This design was run with a modified .lib file in place of the original IHP SG13G2 PDK's. Gate delays, capacitances and power were changed (see the excerpt below), so these are not the results of the original IHP SG13G2. The PDK's .lef, .gds and wire RC files are unchanged.

==> config.mk <==
export PLATFORM = ihp-sg13g2
export DESIGN_NAME = fft_peak_bin
export DESIGN_NICKNAME = d
export VERILOG_FILES = /design/src/rtl/fft_pkg.sv /design/src/rtl/fft_bin_counter.sv /design/src/rtl/fft_peak_bin.sv
export SDC_FILE = /design/constraint.sdc
export NUM_CORES = 1
export LEC_CHECK = 0
export BUFFER_PORTS_ARGS = -buffer_cell sg13g2_buf_2
export CAP_MARGIN = 20
export CORE_ASPECT_RATIO = 1.2
export CORE_MARGIN = 22
export CORE_UTILIZATION = 26
export CTS_BUF_LIST = sg13g2_buf_2 sg13g2_buf_4 sg13g2_buf_8
export CTS_CLUSTER_DIAMETER = 30
export CTS_CLUSTER_SIZE = 7
export DETAILED_ROUTE_END_ITERATION = 16
export LIB_FILES = /design/modified/sg13g2_stdcell_typ_1p20V_25C.lib
export PLACE_DENSITY = 0.46
export SYNTH_ARGS = -nofsm -noshare
export SYNTH_HDL_FRONTEND = slang
export SYNTH_SLANG_ARGS = --single-unit
==> constraint.sdc <==
create_clock -name clk -period 2.8 [get_ports clk]
set_input_delay 0.56 -clock clk [delete_from_list [all_inputs] [get_ports clk]]
set_output_delay 0.56 -clock clk [all_outputs]
set_load 0.005 [all_outputs]
==> src/rtl/fft_pkg.sv <==
// ----------------------------------------------------------------------------
// fft_pkg
//  Shared definitions for the FFT post-processing blocks.
//   mag_w(w)      : squared-magnitude width for an FFT component width w (2*w+1)
//   idx_w(n)      : bin-index width for an n-point FFT
//   peak_state_t  : peak-search FSM states (SCAN, LOAD)
// ----------------------------------------------------------------------------
package fft_pkg;

   function automatic int mag_w(input int w);
      return 2 * w + 1;
   endfunction

   function automatic int idx_w(input int n);
      return (n > 1) ? $clog2(n) : 1;
   endfunction

   typedef enum logic [0:0] {
      SCAN = 1'b0,
      LOAD = 1'b1
   } peak_state_t;

endpackage

==> src/rtl/fft_bin_counter.sv <==
// ----------------------------------------------------------------------------
// fft_bin_counter
//  Tracks which FFT bin the current magnitude beat belongs to.
//  Ports:
//   clk, reset      : clock (rising edge), asynchronous active-high reset
//   mag_valid       : a bin is presented this cycle
//   mag_sop         : with mag_valid, this beat is bin 0 (resynchronises)
//   bin             : index of the bin presented this cycle (valid with mag_valid)
//   in_window       : valid beat with BIN_LO <= bin <= BIN_HI
//   last_in_window  : valid beat at bin BIN_HI
// ----------------------------------------------------------------------------
module fft_bin_counter
   import fft_pkg::*;
#(
   parameter int NFFT   = 256,
   parameter int BIN_LO = 1,
   parameter int BIN_HI = 127,
   localparam int IW    = idx_w(NFFT)
) (
   input  logic          clk,
   input  logic          reset,
   input  logic          mag_valid,
   input  logic          mag_sop,
   output logic [IW-1:0] bin,
   output logic          in_window,
   output logic          last_in_window
);

   logic [IW-1:0] bin_cnt_reg;
   logic [IW-1:0] bin_cnt_next;
   logic          lo_ok;
   logic          hi_ok;

   // A start-of-packet beat is bin 0 regardless of where the count stood.
   assign bin = (mag_valid && mag_sop) ? '0 : bin_cnt_reg;

   always_comb begin
      bin_cnt_next = bin_cnt_reg;
      if (mag_valid) begin
         if (bin == IW'(NFFT - 1))
            bin_cnt_next = '0;
         else
            bin_cnt_next = bin + 1'b1;
      end
   end

   always_ff @(posedge clk or posedge reset) begin
      if (reset)
         bin_cnt_reg <= '0;
      else
         bin_cnt_reg <= bin_cnt_next;
   end

   // Window bounds that coincide with the index range need no comparator.
   generate
      if (BIN_LO == 0) begin : g_lo_open
         assign lo_ok = 1'b1;
      end else begin : g_lo_cmp
         assign lo_ok = (bin >= IW'(BIN_LO));
      end
      if (BIN_HI == NFFT - 1) begin : g_hi_open
         assign hi_ok = 1'b1;
      end else begin : g_hi_cmp
         assign hi_ok = (bin <= IW'(BIN_HI));
      end
   endgenerate

   assign in_window      = mag_valid && lo_ok && hi_ok;
   assign last_in_window = mag_valid && (bin == IW'(BIN_HI));

endmodule

==> src/rtl/fft_peak_bin.sv <==
// ----------------------------------------------------------------------------
// fft_peak_bin
//  Finds the largest squared magnitude within bins BIN_LO..BIN_HI of each FFT
//  frame and reports {bin, magnitude} once per frame over valid/ready.
//  Ports:
//   clk, reset   : clock (rising edge), asynchronous active-high reset
//   mag_valid    : mag_sq carries one bin this cycle
//   mag_sop      : with mag_valid, this beat is bin 0
//   mag_sq       : unsigned squared magnitude, MW = 2*W+1 bits
//   peak_thresh  : (PEAK_THRESH_EN only) results with max <= thresh are discarded
//   peak_valid   : result pending
//   peak_ready   : consumer accepts when peak_valid && peak_ready
//   peak_bin     : index of the peak bin
//   peak_mag     : magnitude of the peak bin
//   overrun      : sticky, a frame result was dropped while one was pending
//  Build option: define PEAK_THRESH_EN to add the peak_thresh input.
// ----------------------------------------------------------------------------
module fft_peak_bin
   import fft_pkg::*;
#(
   parameter int W      = 16,
   parameter int NFFT   = 256,
   parameter int BIN_LO = 1,
   parameter int BIN_HI = 127,
   localparam int MW    = mag_w(W),
   localparam int IW    = idx_w(NFFT)
) (
   input  logic          clk,
   input  logic          reset,
   input  logic          mag_valid,
   input  logic          mag_sop,
   input  logic [MW-1:0] mag_sq,
`ifdef PEAK_THRESH_EN
   input  logic [MW-1:0] peak_thresh,
`endif
   output logic          peak_valid,
   input  logic          peak_ready,
   output logic [IW-1:0] peak_bin,
   output logic [MW-1:0] peak_mag,
   output logic          overrun
);

   logic [IW-1:0] bin_idx;
   logic          in_window;
   logic          last_in_window;
   logic          sop_beat;

   peak_state_t   state_reg;
   peak_state_t   state_next;

   logic [MW-1:0] max_reg;
   logic [IW-1:0] idx_reg;
   logic          have_reg;
   logic          have_eff;
   logic          take;
   logic [MW-1:0] cand_mag;
   logic [IW-1:0] cand_idx;
   logic          emit;
   logic          accept;
   logic          out_free;

   logic          peak_valid_reg;
   logic [IW-1:0] peak_bin_reg;
   logic [MW-1:0] peak_mag_reg;
   logic          overrun_reg;

   fft_bin_counter #(
      .NFFT   (NFFT),
      .BIN_LO (BIN_LO),
      .BIN_HI (BIN_HI)
   ) u_bin_counter (
      .clk            (clk),
      .reset          (reset),
      .mag_valid      (mag_valid),
      .mag_sop        (mag_sop),
      .bin            (bin_idx),
      .in_window      (in_window),
      .last_in_window (last_in_window)
   );

   assign sop_beat = mag_valid && mag_sop;

   // The running max only counts as seeded while scanning a frame that has
   // not been restarted: LOAD (cycle after the BIN_HI beat) and an SOP beat
   // both discard it, so the next in-window beat always loads.
   assign have_eff = have_reg && !sop_beat && (state_reg == SCAN);
   assign take     = in_window && (!have_eff || (mag_sq > max_reg));
   assign cand_mag = take ? mag_sq  : max_reg;
   assign cand_idx = take ? bin_idx : idx_reg;

   // The result includes the BIN_HI beat itself and is captured on that
   // beat's edge, so peak_valid rises one cycle after it.
`ifdef PEAK_THRESH_EN
   assign emit = last_in_window && (cand_mag > peak_thresh);
`else
   assign emit = last_in_window;
`endif

   assign accept   = peak_valid_reg && peak_ready;
   assign out_free = !peak_valid_reg || peak_ready;

   assign state_next = last_in_window ? LOAD : SCAN;

   always_ff @(posedge clk or posedge reset) begin
      if (reset)
         state_reg <= SCAN;
      else
         state_reg <= state_next;
   end

   // Running maximum
   always_ff @(posedge clk or posedge reset) begin
      if (reset) begin
         max_reg  <= '0;
         idx_reg  <= IW'(BIN_LO);
         have_reg <= 1'b0;
      end else if (take) begin
         max_reg  <= mag_sq;
         idx_reg  <= bin_idx;
         have_reg <= 1'b1;
      end else if (sop_beat || (state_reg == LOAD)) begin
         max_reg  <= '0;
         idx_reg  <= IW'(BIN_LO);
         have_reg <= 1'b0;
      end
   end

   // Output holding registers
   always_ff @(posedge clk or posedge reset) begin
      if (reset) begin
         peak_valid_reg <= 1'b0;
         peak_bin_reg   <= '0;
         peak_mag_reg   <= '0;
         overrun_reg    <= 1'b0;
      end else begin
         if (emit && out_free) begin
            peak_valid_reg <= 1'b1;
            peak_bin_reg   <= cand_idx;
            peak_mag_reg   <= cand_mag;
         end else begin
            // A result arriving while the previous one is still held is lost.
            if (emit)
               overrun_reg <= 1'b1;
            if (accept) begin
               peak_valid_reg <= 1'b0;
               peak_bin_reg   <= '0;
               peak_mag_reg   <= '0;
            end
         end
      end
   end

   assign peak_valid = peak_valid_reg;
   assign peak_bin   = peak_bin_reg;
   assign peak_mag   = peak_mag_reg;
   assign overrun    = overrun_reg;

endmodule

==> ihp-sg13g2_excerpts/config.mk <==
# From ihp-sg13g2/config.mk (excerpt)
# The design's config.mk overrides what is set with ?=.
export DONT_USE_CELLS += \
sg13g2_lgcp_1 \
sg13g2_sighold \
sg13g2_slgcp_1 \
sg13g2_dfrbp_2
export CORE_MARGIN ?= 17.5
export PLACE_DENSITY ?= 0.65
export MIN_ROUTING_LAYER    ?= Metal2
export MAX_ROUTING_LAYER    ?= Metal5
==> ihp-sg13g2_excerpts/tech.lef <==
# From ihp-sg13g2/lef/sg13g2_tech.lef (excerpt)
LAYER Metal2
  TYPE ROUTING ;
  DIRECTION VERTICAL ;
  PITCH 0.48 ;
  WIDTH 0.20 ;
END Metal2
LAYER Metal3
  TYPE ROUTING ;
  DIRECTION HORIZONTAL ;
  PITCH 0.42 ;
  WIDTH 0.20 ;
END Metal3
LAYER Metal4
  TYPE ROUTING ;
  DIRECTION VERTICAL ;
  PITCH 0.48 ;
  WIDTH 0.20 ;
END Metal4
LAYER Metal5
  TYPE ROUTING ;
  DIRECTION HORIZONTAL ;
  PITCH 0.42 ;
  WIDTH 0.20 ;
END Metal5
# From ihp-sg13g2/lef/sg13g2_stdcell.lef (excerpt)
SITE CoreSite
  CLASS CORE ;
  SIZE 0.48 BY 3.78 ;
END CoreSite
==> ihp-sg13g2_excerpts/setRC.tcl <==
# From ihp-sg13g2/setRC.tcl (excerpt)
# kohm/um and pF/um, for estimates until the routed wires are extracted.
set_layer_rc -layer Metal2 -resistance 2.53519E-03 -capacitance 1.69121E-04
set_layer_rc -layer Metal3 -resistance 1.54329E-03 -capacitance 1.82832E-04
set_layer_rc -layer Metal4 -resistance 6.31424E-04 -capacitance 1.66454E-04
set_layer_rc -layer Metal5 -resistance 6.84051E-04 -capacitance 8.57431E-05
set_wire_rc -signal -resistance 2.07259E-03 -capacitance 1.73072E-04
set_wire_rc -clock -resistance 2.48603E-03 -capacitance 1.44812E-04
==> ihp-sg13g2_excerpts/modified/cells.lib <==
/* modified .lib (not the original values) */
/* Excerpt of the modified library that the flow read. It holds, for a selection of cell families,
   the type with the most instances after synthesis of the first run. Some cells of the worst setup
   path after synthesis of the first run are included. Some of that path's arcs have their delay
   table, with only the index points near the path's slews and loads. Of an arc's conditions, only
   those that set its delay on the path are kept. The other tables are samples, cut to their first
   index points. Other cells, attributes and tables are omitted. */
/* /design/modified/sg13g2_stdcell_typ_1p20V_25C.lib (modified) */
library (sg13g2_stdcell_typ_1p20V_25C) {
  delay_model : table_lookup;
  capacitive_load_unit (1,pf);
  leakage_power_unit : "1pW";
  time_unit : "1ns";
  voltage_unit : "1V";
  nom_voltage : 1.2;
  power_lut_template (POWER_7x7ds1) {
    variable_1 : input_transition_time;
    variable_2 : total_output_net_capacitance;
  }
  lu_table_template (TIMING_DELAY_7x7ds1) {
    variable_1 : input_net_transition;
    variable_2 : total_output_net_capacitance;
  }
  power_lut_template (passive_POWER_7x1ds1) {
    variable_1 : input_transition_time;
  }
  cell (sg13g2_a21o_1) {
    area : 12.7008;
    cell_leakage_power : 169.377;
    pin (X) {
      direction : "output";
      function : "((A1*A2)+B1)";
      timing () {
        related_pin : "B1";
        timing_sense : positive_unate;
        timing_type : combinational;
        when : "(A1 * !A2)";
        cell_fall (TIMING_DELAY_7x7ds1) {
          index_1 ("0.0186, 0.0966");
          index_2 ("0.001, 0.0234");
          values ( \
            "0.0495771, 0.0851142", \
            "0.0674025, 0.103144" \
          );
        }
      }
      internal_power () {
        related_pin : "B1";
        rise_power (POWER_7x7ds1) {
          index_1 ("0.0186, 0.0966");
          index_2 ("0.001, 0.0234");
          values ( \
            "0.00436025, 0.00465057", \
            "0.00411187, 0.00435826" \
          );
        }
      }
    }
    pin (A1) {
      direction : "input";
      capacitance : 0.0032611;
    }
    pin (A2) {
      direction : "input";
      capacitance : 0.00336881;
    }
    pin (B1) {
      direction : "input";
      capacitance : 0.00315796;
    }
  }
  cell (sg13g2_a221oi_1) {
    area : 14.5152;
    pin (Y) {
      direction : "output";
      function : "!((A1*A2)+(B1*B2)+C1)";
      timing () {
        related_pin : "B2";
        timing_sense : negative_unate;
        timing_type : combinational;
        when : "(A1 * !A2 * B1 * !C1)";
        cell_rise (TIMING_DELAY_7x7ds1) {
          index_1 ("0.0186, 0.0966");
          index_2 ("0.001, 0.0234, 0.039");
          values ( \
            "0.0590348, 0.168795, 0.244284", \
            "0.0749469, 0.185675, 0.261347" \
          );
        }
      }
    }
    pin (A1) {
      direction : "input";
      capacitance : 0.00355986;
    }
    pin (A2) {
      direction : "input";
      capacitance : 0.00360296;
    }
    pin (B1) {
      direction : "input";
      capacitance : 0.00350944;
    }
    pin (B2) {
      direction : "input";
      capacitance : 0.00362471;
    }
    pin (C1) {
      direction : "input";
      capacitance : 0.00342708;
    }
  }
  cell (sg13g2_and2_1) {
    area : 9.072;
    cell_leakage_power : 221.552;
    pin (X) {
      direction : "output";
      function : "(A*B)";
      timing () {
        related_pin : "A";
        timing_sense : positive_unate;
        timing_type : combinational;
        cell_rise (TIMING_DELAY_7x7ds1) {
          index_1 ("0.0186, 0.0966");
          index_2 ("0.001, 0.0234, 0.039");
          values ( \
            "0.0510491, 0.104013, 0.137664", \
            "0.0758351, 0.129549, 0.163141" \
          );
        }
      }
    }
    pin (A) {
      direction : "input";
      capacitance : 0.00289852;
    }
    pin (B) {
      direction : "input";
      capacitance : 0.00289118;
    }
  }
  cell (sg13g2_buf_16) {
    area : 45.36;
    pin (X) {
      direction : "output";
      function : "A";
      timing () {
        related_pin : "A";
        timing_sense : positive_unate;
        timing_type : combinational;
        cell_rise (TIMING_DELAY_7x7ds1) {
          index_1 ("0.0186, 0.0966");
          index_2 ("0.001, 0.3744, 0.624");
          values ( \
            "0.0559696, 0.129942, 0.174003", \
            "0.09361, 0.168776, 0.212744" \
          );
        }
      }
    }
    pin (A) {
      direction : "input";
      capacitance : 0.0225059;
    }
  }
  cell (sg13g2_buf_8) {
    area : 23.5872;
    cell_leakage_power : 588.787;
    pin (X) {
      direction : "output";
      function : "A";
    }
    pin (A) {
      direction : "input";
      capacitance : 0.0113068;
    }
  }
  cell (sg13g2_dfrbpq_1) {
    area : 48.9888;
    cell_leakage_power : 566.673;
    pin (Q) {
      direction : "output";
      function : "IQ";
      timing () {
        related_pin : "CLK";
        timing_sense : non_unate;
        timing_type : rising_edge;
        cell_rise (TIMING_DELAY_7x7ds1) {
          index_1 ("0.0186, 0.0966");
          index_2 ("0.001, 0.0234, 0.039");
          values ( \
            "0.137555, 0.194969, 0.233087", \
            "0.170617, 0.228538, 0.266758" \
          );
        }
      }
    }
    pin (CLK) {
      direction : "input";
      capacitance : 0.00274198;
      internal_power () {
        rise_power (passive_POWER_7x1ds1) {
          index_1 ("0.0186, 0.0966, 0.174");
          values ( \
            "0.00762229, 0.00735574, 0.00737396" \
          );
        }
      }
    }
    pin (D) {
      direction : "input";
      capacitance : 0.00140542;
    }
    pin (RESET_B) {
      direction : "input";
      capacitance : 0.00503579;
    }
    ff (IQ,IQN) {
      clear : "RESET_B'";
      clocked_on : "CLK";
      next_state : "D";
    }
  }
  cell (sg13g2_inv_1) {
    area : 5.4432;
    cell_leakage_power : 64.8933;
    pin (Y) {
      direction : "output";
      function : "!(A)";
      timing () {
        related_pin : "A";
        timing_sense : negative_unate;
        timing_type : combinational;
        cell_rise (TIMING_DELAY_7x7ds1) {
          index_1 ("0.0186, 0.0966");
          index_2 ("0.001, 0.0234, 0.039");
          values ( \
            "0.0158348, 0.0653706, 0.0986655", \
            "0.0306717, 0.0980818, 0.132703" \
          );
        }
      }
    }
    pin (A) {
      direction : "input";
      capacitance : 0.00289612;
    }
  }
  cell (sg13g2_nand2b_1) {
    area : 9.072;
    cell_leakage_power : 186.496;
    pin (Y) {
      direction : "output";
      function : "!(!A_N*B)";
    }
    pin (A_N) {
      direction : "input";
      capacitance : 0.00230945;
    }
    pin (B) {
      direction : "input";
      capacitance : 0.00311613;
    }
  }
  cell (sg13g2_nand4_1) {
    area : 10.8864;
    pin (Y) {
      direction : "output";
      function : "!(A*B*C*D)";
      timing () {
        related_pin : "D";
        timing_sense : negative_unate;
        timing_type : combinational;
        cell_fall (TIMING_DELAY_7x7ds1) {
          index_1 ("0.0186, 0.0966");
          index_2 ("0.001, 0.0234");
          values ( \
            "0.0680242, 0.21393", \
            "0.0892111, 0.237788" \
          );
        }
      }
    }
    pin (A) {
      direction : "input";
      capacitance : 0.00295716;
    }
    pin (B) {
      direction : "input";
      capacitance : 0.00310065;
    }
    pin (C) {
      direction : "input";
      capacitance : 0.00311994;
    }
    pin (D) {
      direction : "input";
      capacitance : 0.00308932;
    }
  }
  cell (sg13g2_nor2_1) {
    area : 7.2576;
    pin (Y) {
      direction : "output";
      function : "!(A+B)";
      timing () {
        related_pin : "B";
        timing_sense : negative_unate;
        timing_type : combinational;
        cell_fall (TIMING_DELAY_7x7ds1) {
          index_1 ("0.0186, 0.0966, 0.174");
          index_2 ("0.001, 0.0234");
          values ( \
            "0.0190867, 0.0641543", \
            "0.037581, 0.104209", \
            "0.0474529, 0.134117" \
          );
        }
      }
    }
    pin (A) {
      direction : "input";
      capacitance : 0.00301027;
    }
    pin (B) {
      direction : "input";
      capacitance : 0.00288987;
    }
  }
  cell (sg13g2_nor2b_1) {
    area : 9.072;
    cell_leakage_power : 144.586;
    pin (Y) {
      direction : "output";
      function : "!(A+!B_N)";
      internal_power () {
        related_pin : "B_N";
        rise_power (POWER_7x7ds1) {
          index_1 ("0.0186, 0.0966, 0.174");
          index_2 ("0.001, 0.0234");
          values ( \
            "0.00445316, 0.00462386", \
            "0.00435147, 0.00456998", \
            "0.00431744, 0.00451813" \
          );
        }
      }
    }
    pin (A) {
      direction : "input";
      capacitance : 0.00289425;
    }
    pin (B_N) {
      direction : "input";
      capacitance : 0.00224327;
    }
  }
  cell (sg13g2_o21ai_1) {
    area : 9.072;
    cell_leakage_power : 139.304;
    pin (Y) {
      direction : "output";
      function : "!((A1+A2)*B1)";
      timing () {
        related_pin : "A1";
        timing_sense : negative_unate;
        timing_type : combinational;
        cell_rise (TIMING_DELAY_7x7ds1) {
          index_1 ("0.0186, 0.0966, 0.174");
          index_2 ("0.001, 0.0234");
          values ( \
            "0.0494627, 0.165484", \
            "0.0705577, 0.189464", \
            "0.0842742, 0.209986" \
          );
        }
      }
    }
    pin (A1) {
      direction : "input";
      capacitance : 0.0034727;
    }
    pin (A2) {
      direction : "input";
      capacitance : 0.00344082;
    }
    pin (B1) {
      direction : "input";
      capacitance : 0.00330592;
    }
  }
  cell (sg13g2_or4_1) {
    area : 14.5152;
    cell_leakage_power : 104.252;
    pin (X) {
      direction : "output";
      function : "(A+B+C+D)";
      timing () {
        related_pin : "A";
        timing_sense : positive_unate;
        timing_type : combinational;
        cell_rise (TIMING_DELAY_7x7ds1) {
          index_1 ("0.0186, 0.0966, 0.174");
          index_2 ("0.001, 0.0234");
          values ( \
            "0.0466095, 0.0946618", \
            "0.0763347, 0.124281", \
            "0.0968753, 0.145674" \
          );
        }
      }
    }
    pin (A) {
      direction : "input";
      capacitance : 0.00359711;
    }
    pin (B) {
      direction : "input";
      capacitance : 0.00347104;
    }
    pin (C) {
      direction : "input";
      capacitance : 0.0034255;
    }
    pin (D) {
      direction : "input";
      capacitance : 0.00331138;
    }
  }
  cell (sg13g2_xnor2_1) {
    area : 14.5152;
    cell_leakage_power : 159.709;
    pin (Y) {
      direction : "output";
      function : "!(A^B)";
      timing () {
        related_pin : "A";
        timing_sense : positive_unate;
        timing_type : combinational;
        when : "B";
        cell_rise (TIMING_DELAY_7x7ds1) {
          index_1 ("0.0186, 0.0966, 0.174");
          index_2 ("0.001, 0.0234");
          values ( \
            "0.0503181, 0.0972231", \
            "0.0716979, 0.119282", \
            "0.0863224, 0.134674" \
          );
        }
      }
    }
    pin (A) {
      direction : "input";
      capacitance : 0.0059591;
    }
    pin (B) {
      direction : "input";
      capacitance : 0.00539361;
    }
  }
}
The following results are with the modified .lib, not the original.
* The excerpt's cells in the synthesized netlist of the first run
Instances and area:
- dfrbpq_1 | number 93, area 4556.0 um2
- nor2b_1 | number 57, area 517.1 um2
- nand2b_1 | number 51, area 462.7 um2
- a21o_1 | number 46, area 584.2 um2
- o21ai_1 | number 36, area 326.6 um2
- and2_1 | number 25, area 226.8 um2
- inv_1 | number 19, area 103.4 um2
- nor2_1 | number 17, area 123.4 um2
- xnor2_1 | number 11, area 159.7 um2
- buf_8 | number 9, area 212.3 um2
- nand4_1 | number 8, area 87.1 um2
- a221oi_1 | number 7, area 101.6 um2
- buf_16 | number 6, area 272.2 um2
- or4_1 | number 1, area 14.5 um2
- other types (19) | number 182, area 1784.5 um2
- all cells | number 568, area 9532.0 um2

* Slew, load and delay along the worst setup path after synthesis of the first run
No wires, ideal clock.
Start of the path: kind input to register, input arrival 0.5600 ns
Arcs:
- xnor2_1 | pins A->Y, transitions rise->rise, input slew 0.0000 ns, output load 0.0032 pF, arc delay 0.0498 ns, output arrival 0.6098 ns
- nand4_1 | pins D->Y, transitions rise->fall, input slew 0.0439 ns, output load 0.0053 pF, arc delay 0.1030 ns, output arrival 0.7129 ns
- nor4_2 | pins D->Y, transitions fall->rise, input slew 0.0807 ns, output load 0.0102 pF, arc delay 0.1195 ns, output arrival 0.8324 ns
- nand4_1 | pins C->Y, transitions rise->fall, input slew 0.1313 ns, output load 0.0034 pF, arc delay 0.1087 ns, output arrival 0.9411 ns
- o21ai_1 | pins A1->Y, transitions fall->rise, input slew 0.0766 ns, output load 0.0089 pF, arc delay 0.1068 ns, output arrival 1.0479 ns
- nor2_1 | pins B->Y, transitions rise->fall, input slew 0.0950 ns, output load 0.0036 pF, arc delay 0.0447 ns, output arrival 1.0926 ns
- a221oi_1 | pins B2->Y, transitions fall->rise, input slew 0.0291 ns, output load 0.0115 pF, arc delay 0.1127 ns, output arrival 1.2053 ns
- buf_8 | pins A->X, transitions rise->rise, input slew 0.1161 ns, output load 0.0571 pF, arc delay 0.1223 ns, output arrival 1.3276 ns
- buf_16 | pins A->X, transitions rise->rise, input slew 0.0452 ns, output load 0.1352 pF, arc delay 0.0955 ns, output arrival 1.4231 ns
- buf_16 | pins A->X, transitions rise->rise, input slew 0.0480 ns, output load 0.0380 pF, arc delay 0.0776 ns, output arrival 1.5007 ns
- a21oi_1 | pins A2->Y, transitions rise->fall, input slew 0.0247 ns, output load 0.0031 pF, arc delay 0.0302 ns, output arrival 1.5308 ns
- a21o_1 | pins B1->X, transitions fall->fall, input slew 0.0228 ns, output load 0.0014 pF, arc delay 0.0512 ns, output arrival 1.5820 ns
At the end point: data arrival time 1.5820 ns, data required time 2.6986 ns, slack 1.1166 ns

The following results are with the modified .lib, not the original.
==> metrics, run 1 <==
outcome=complete, but fails checks; failing checks=fanout limit; initial antenna violation count=0; Net Count, Synth=a little over 600; post-route ant nets=0; Metal3 routed WL=10.4 mm; Rel. slew slack=0.880; post-synth cell types=33; TritonCTS buffer count=17; filler instances=2493; Critical Path End=peak_mag[14]; routability congestion estimate=0.517; fmax=0.491 GHz; Fin. Hold Viols=0; CP top delay family=simple AND/OR/NAND/NOR gates; worst setup margin=~0.76 ns; minimum clock period=slightly above 2 ns; n_taps=0; largest net degree at the start of global routing=17; routed wire length per instance=approximately 31 um; Worst-Margin Slew=0.301 ns; GRT overflow=0; Post-CTS Hold Buffers=0; DRC viols=0; flop and latch count out of synthesis=93; Die ar.=roughly 56000 um^2; Worst R2R Setup Slack=just over 0.9 ns; final hold slack=0.226 ns; initial core utilization=0.263; Slew Limit Fails=0; CP arrival=between 2 and 2.5 ns; Syn Inst Count=between 500 and 600; H-tree levels=4; # resized after CTS=0; layout cell share with drive strength beyond 1=0.154; HP Class=flip-flop to flip-flop; Metal4 wire len=about 180 um; DIE WIDTH=roughly 220 um; Power per Cell Area=254 nW/um^2; post-CTS setup buffer count=0; Syn. warnings=1; FF-to-FF Start=max_reg[20]; Final setup violation count=0; Final nets=~740; clock latency on the worst-skew pair=about 0.26 ns; critical-path maximum fanout=8; Worst-path clk slew=about 0.030 ns; Avg Inst Size Synth=approximately 17 um^2; Setup WS pre-CTS=slightly above 0.4 ns; DR pass1 iterations=4; crit path cell chain=buf_2 > xnor2_1 > nand4_1 > nor4_2 > nand4_1 > o21ai_1 > nor2_1 > a221oi_1 > buf_2 > buf_1 > buf_1 > nand2b_1 > o21ai_1; Crit path buffers/inverters=4; WL Metal2=about 11 mm; Primary FF master, synth=dfrbpq_1; DIE HEIGHT=between 200 and 300 um; clock root buffer=buf_8; drt initial violations=203; core area=around 36000 um^2; DR vias=~4400; global-route wire length before repair=between 30 and 40 mm; Global Route Usage Sum=0.0524; CTS tree=done; Rows=between 50 and 60; Worst Setup End Kind=flip-flop; Worst path slowest cell=nor4_2; CP required=a little under 3 ns; clk_skew=~0.010 ns; max-fanout violation count=1; Final Cycle Share=0.727; Vias/cell=approximately 6.3; CP startpoint=mag_sq[19]; hpwl dp=between 15 and 20 mm; ANT cells=0; Worst path max stage delay=between 0.2 and 0.25 ns; final WL=between 20 and 25 mm; R2R depth=12; max-cap viol count=0; clk sinks=93; PortBufs=80; Leak=~2400 nW; stages on the worst setup path=13; RSZ-0062 raised after global routing=no; vias in the first global route=about 4600; critical setup path kind=input port to flip-flop; Critical R2R Capture=peak_mag[14]; mapped cell area=9530 um^2; maximum vdd ir drop=0.00313 V; sequential area share after synthesis=0.478; area growth from synthesis to layout=9.99%; maximum buffer depth of the clock tree=2; crit start category=input port; setup tns final=0 ns; IO Pins=81
==> power breakdown <==
part	internal (mW)	switching, mW	total (mW)
clock	0.321	0.373	0.696
combinational	0.211	0.276	0.488
sequential	1.38	0.0984	1.47
total	1.91	0.747	2.66
==> worst register-to-register path: stages (launching register included) <==
cell and delay (ns):
dfrbpq_1 0.22, xnor2_1 0.08, nand4_1 0.10, nor4_2 0.22, nand4_1 0.17, o21ai_1 0.13, nor2_1 0.05, a221oi_1 0.09
buf_2 0.17, buf_1 0.18, buf_1 0.20, nand2b_1 0.10, o21ai_1 0.04
==> layout make-up <==
class | count | area [um^2] | area share
repair buffers | 147 | 1220 | 0.117
flip-flops and latches | 93 | 4560 | 0.435
multi-input cells | 420 | 4180 | 0.399
clock inverters | 3 | 16.3 | 0.00156
inverters | 20 | 111 | 0.0106
clock buffers | 17 | 401 | 0.0382
==> per-layer routing <==
layer,global-route usage,part of all wire
Metal2,0.120,0.51
Metal3,0.0916,0.49
Metal4,0.000238,0.0085
Metal5,0,0
==> worst min path at each step <==
stage            start  endpoint  depth (start not counted)
2_1_floorplan  overrun   overrun                          1
3_3_place_gp   overrun   overrun                          1
3_5_place_dp   overrun   overrun                          1
4_1_cts        overrun   overrun                          1
5_1_grt        overrun   overrun                          1
6_report       overrun   overrun                          1
==> logic make-up after synthesis <==
group | Yosys count | share of synthesized area
AND/OR/NAND/NOR | 274 | 0.265
AO/OA/AOI/OAI | 132 | 0.152
buffers and inverters | 55 | 0.0838
XOR/XNOR | 14 | 0.0213
flip-flops | 93 | 0.478
==> synthesized netlist by cell type, drive strengths merged (15+ instances only) <==
master,count,area [um^2]
a21o,46,584
a21oi,19,172
a22oi,24,260
and2,25,227
buf,35,688
dfrbpq,93,4560
inv,20,111
nand2,30,218
nand2b,52,477
nand3,40,363
nand3b,15,191
nor2,18,134
nor2b,58,530
nor3,15,136
o21ai,36,327
==> cells in the final DEF (no fill, tap or decap) <==
cell       n
a21o_1    46
a21oi_1   19
a221oi_1   7
a22oi_1   24
and2_1    25
and3_1     1
and4_1     3
buf_1     61
buf_2     86
buf_8     17
dfrbpq_1  93
inv_1     22
inv_2      1
nand2_1   30
nand2b_1  51
nand2b_2   1
nand3_1   40
nand3b_1  15
nand4_1    8
nor2_1    17
nor2_2     1
nor2b_1   57
nor2b_2    1
nor3_1    15
nor4_1     6
nor4_2     1
o21ai_1   36
or2_1      1
or4_1      1
xnor2_1   11
xor2_1     3
==> metrics by stage <==
| step | std cells | util | instance area, um^2 | power, mW |
|---|---|---|---|---|
| global route | 700 | 0.289 | 10500 | 2.80 |
| global placement | 680 | 0.278 | 10100 | 1.97 |
| finish | 700 | 0.289 | 10500 | 2.66 |
| CTS | 700 | 0.289 | 10500 | 2.69 |
| floorplan | 568 | - | 9530 | 1.89 |
| detailed placement | 680 | 0.278 | 10100 | 1.98 |
No activity file was read; power rests on OpenSTA's default activity.
==> run 2, diff against run 1 <==
==> constraint.sdc (replaced) <==
create_clock -name clk -period 2.1 [get_ports clk]
set_input_delay 0.42 -clock clk [delete_from_list [all_inputs] [get_ports clk]]
set_output_delay 0.42 -clock clk [all_outputs]
set_load 0.005 [all_outputs]
The following results are with the modified .lib, not the original.
==> metrics, run 2 (same netlist as run 1, synthesis figures left out) <==
crit start category=input port; maximum buffer depth of the clock tree=2 (unchanged); IO Pins=81 (unchanged); Leak=2410 nW (-0.66%); Final nets=743 (+0.81%); setup tns final=0 ns (unchanged); Worst R2R Setup Slack=0.40 ns (-0.53 ns); area growth from synthesis to layout=11.8%; FF-to-FF Start=max_reg[16]; DRC viols=0 (unchanged); TritonCTS buffer count=17 (unchanged); area of the multi-input gates=4180 um^2 (unchanged); Final Power=3.58 mW (+35%); clock root buffer=buf_8; Fin. Hold Viols=0 (unchanged); HP Class=flip-flop to flip-flop; Final setup violation count=0 (unchanged); Worst Setup End Kind=flip-flop; global-route wire length before repair=32.6 mm (+0.46%); post-route ant nets=0 (unchanged); final WL=21.4 mm (about the same); DIE HEIGHT=254 um (unchanged); leading cell type in the layout, fill and taps excluded=dfrbpq_1; R2R depth=12 (unchanged); failing checks=fanout limit; initial antenna violation count=0 (unchanged); WHS Endpoint=overrun; Global Route Usage Sum=0.0525 (+0.000157); DIE WIDTH=219 um (unchanged); Vias/cell=6.23 (-0.51%); layout cell share with drive strength beyond 1=0.163 (+0.00860); routability congestion estimate=0.523 (+1.3%); outcome=complete, but fails checks; minimum clock period=roughly 1.7 ns; fmax=0.575 GHz; n_taps=0 (unchanged); hpwl dp=17.2 mm (+1.1%); CP arrival=1.89 ns (-0.31 ns); Worst path slowest cell=nor4_1; Critical R2R Capture=peak_bin[6]; Rel. slew slack=0.884 (+0.00431); maximum vdd ir drop=0.00482 V (+54%); Worst-Margin Slew=0.290 ns (-0.0108 ns); Power per Cell Area=336 nW/um^2 (+32%); CTS tree=done; ANT cells=0 (unchanged); critical setup path kind=input port to flip-flop; critical-path maximum fanout=7 (-1); DR pass1 iterations=4 (unchanged); Rows=55 (unchanged); vias in the first global route=4713 (+1.5%); initial core utilization=0.263 (unchanged); PortBufs=80 (unchanged); clk sinks=93 (unchanged); combinational share of power=0.194 (+0.011); # resized after CTS=0 (unchanged); CP required=2.25 ns (-0.71 ns); most frequent cells in the layout=dfrbpq_1 (93), buf_2 (84), buf_1 (60); Worst-path clk slew=0.03 ns (about the same); Post-CTS Hold Buffers=0 (unchanged); Internal=2.57 mW (+35%); Sw Ratio=0.281 (about the same); clock share of power=0.257 (-0.005); RSZ-0062 raised after global routing=no; post-CTS setup buffer count=0 (unchanged); core area=36200 um^2 (unchanged); Switch Pwr=1.01 mW (+34%); clock latency on the worst-skew pair=0.26 ns (about the same); Worst path max stage delay=0.24 ns (+0.02 ns); clk_skew=0.00582 ns (-0.00437 ns); routed wire length per instance=30.4 um (-0.77%); largest net degree at the start of global routing=17 (unchanged); H-tree levels=4 (unchanged); crit path cell chain=buf_2 > nand2b_1 > nand4_1 > nor4_1 > nand4_1 > o21ai_1 > nor2_1 > a221oi_1 > buf_8 > buf_8 > buf_1 > nand3_1 > nand3_1; filler instances=2494 (+0.040%); final core occ=0.294 (+0.00466); worst hold stages=1 (unchanged); max-fanout violation count=1 (unchanged); max-cap viol count=0 (unchanged); worst setup margin=0.361 ns (-0.403 ns); Setup WS pre-CTS=0.0771 ns (-0.326 ns); Slew Limit Fails=0 (unchanged); sequential cell area=4560 um^2 (unchanged); GRT overflow=0 (unchanged); Die ar.=55500 um^2 (unchanged); Final Cycle Share=0.828; Seq pwr share=0.549 (-0.006); drt initial violations=185 (-8.9%); HP Start=overrun; DR vias=4398 (+0.34%)
[run 2: worst max-delay path, delay by kind of cell]
kind | cells | cell delay (ns)
AND/OR/NAND/NOR | 7 | 0.77
AO/OA/AOI/OAI | 2 | 0.26
buffers and inverters | 4 | 0.45
[run 2: how the worst max path moves through the flow]
stage,depth (start not counted),endpoint,start
after floorplan,1,have_reg,reset
after CTS,12,peak_mag[28],mag_sq[22]
final,13,peak_bin[6],mag_sq[14]
after global placement,13,peak_bin[5],mag_sq[16]
after global routing,12,peak_bin[6],max_reg[16]
after detailed placement,12,peak_mag[28],mag_sq[22]
[run 2: power by group through the flow]
stage                     combinational (mW)  clock, mW  sequential, mW
final                                  0.692      0.921            1.96
after global routing                   0.775       1.02            1.99
after CTS                              0.697      0.953            1.97
after detailed placement               0.694          0            1.98
after global placement                 0.688          0            1.98
after floorplan                        0.575          0            1.95
[run 2: routing by layer]
layer / global-route usage / up-vias / wire length (um)
Metal1: - / 2317 / -
Metal2: 0.124 / 2050 / 11000
Metal4: 0 / 0 / 120
Metal3: 0.0893 / 31 / 10300
Metal5: 0 / - / 0
[run 2: area by class of cell]
class | instances | area share
inverters | 20 | 0.0104
flip-flops and latches | 93 | 0.428
clock inverters | 3 | 0.00153
multi-input cells | 420 | 0.392
clock buffers | 17 | 0.0376
repair buffers | 153 | 0.131
[run 2: stage by stage]
step / hold slack, ns / instances / instance area [um^2]
6_report: 0.230 / 706 / 10700
5_1_grt: 0.243 / 706 / 10700
4_1_cts: 0.231 / 706 / 10700
3_5_place_dp: 0.220 / 686 / 10200
3_3_place_gp: 0.221 / 686 / 10200
2_1_floorplan: 0.214 / 568 / 9530
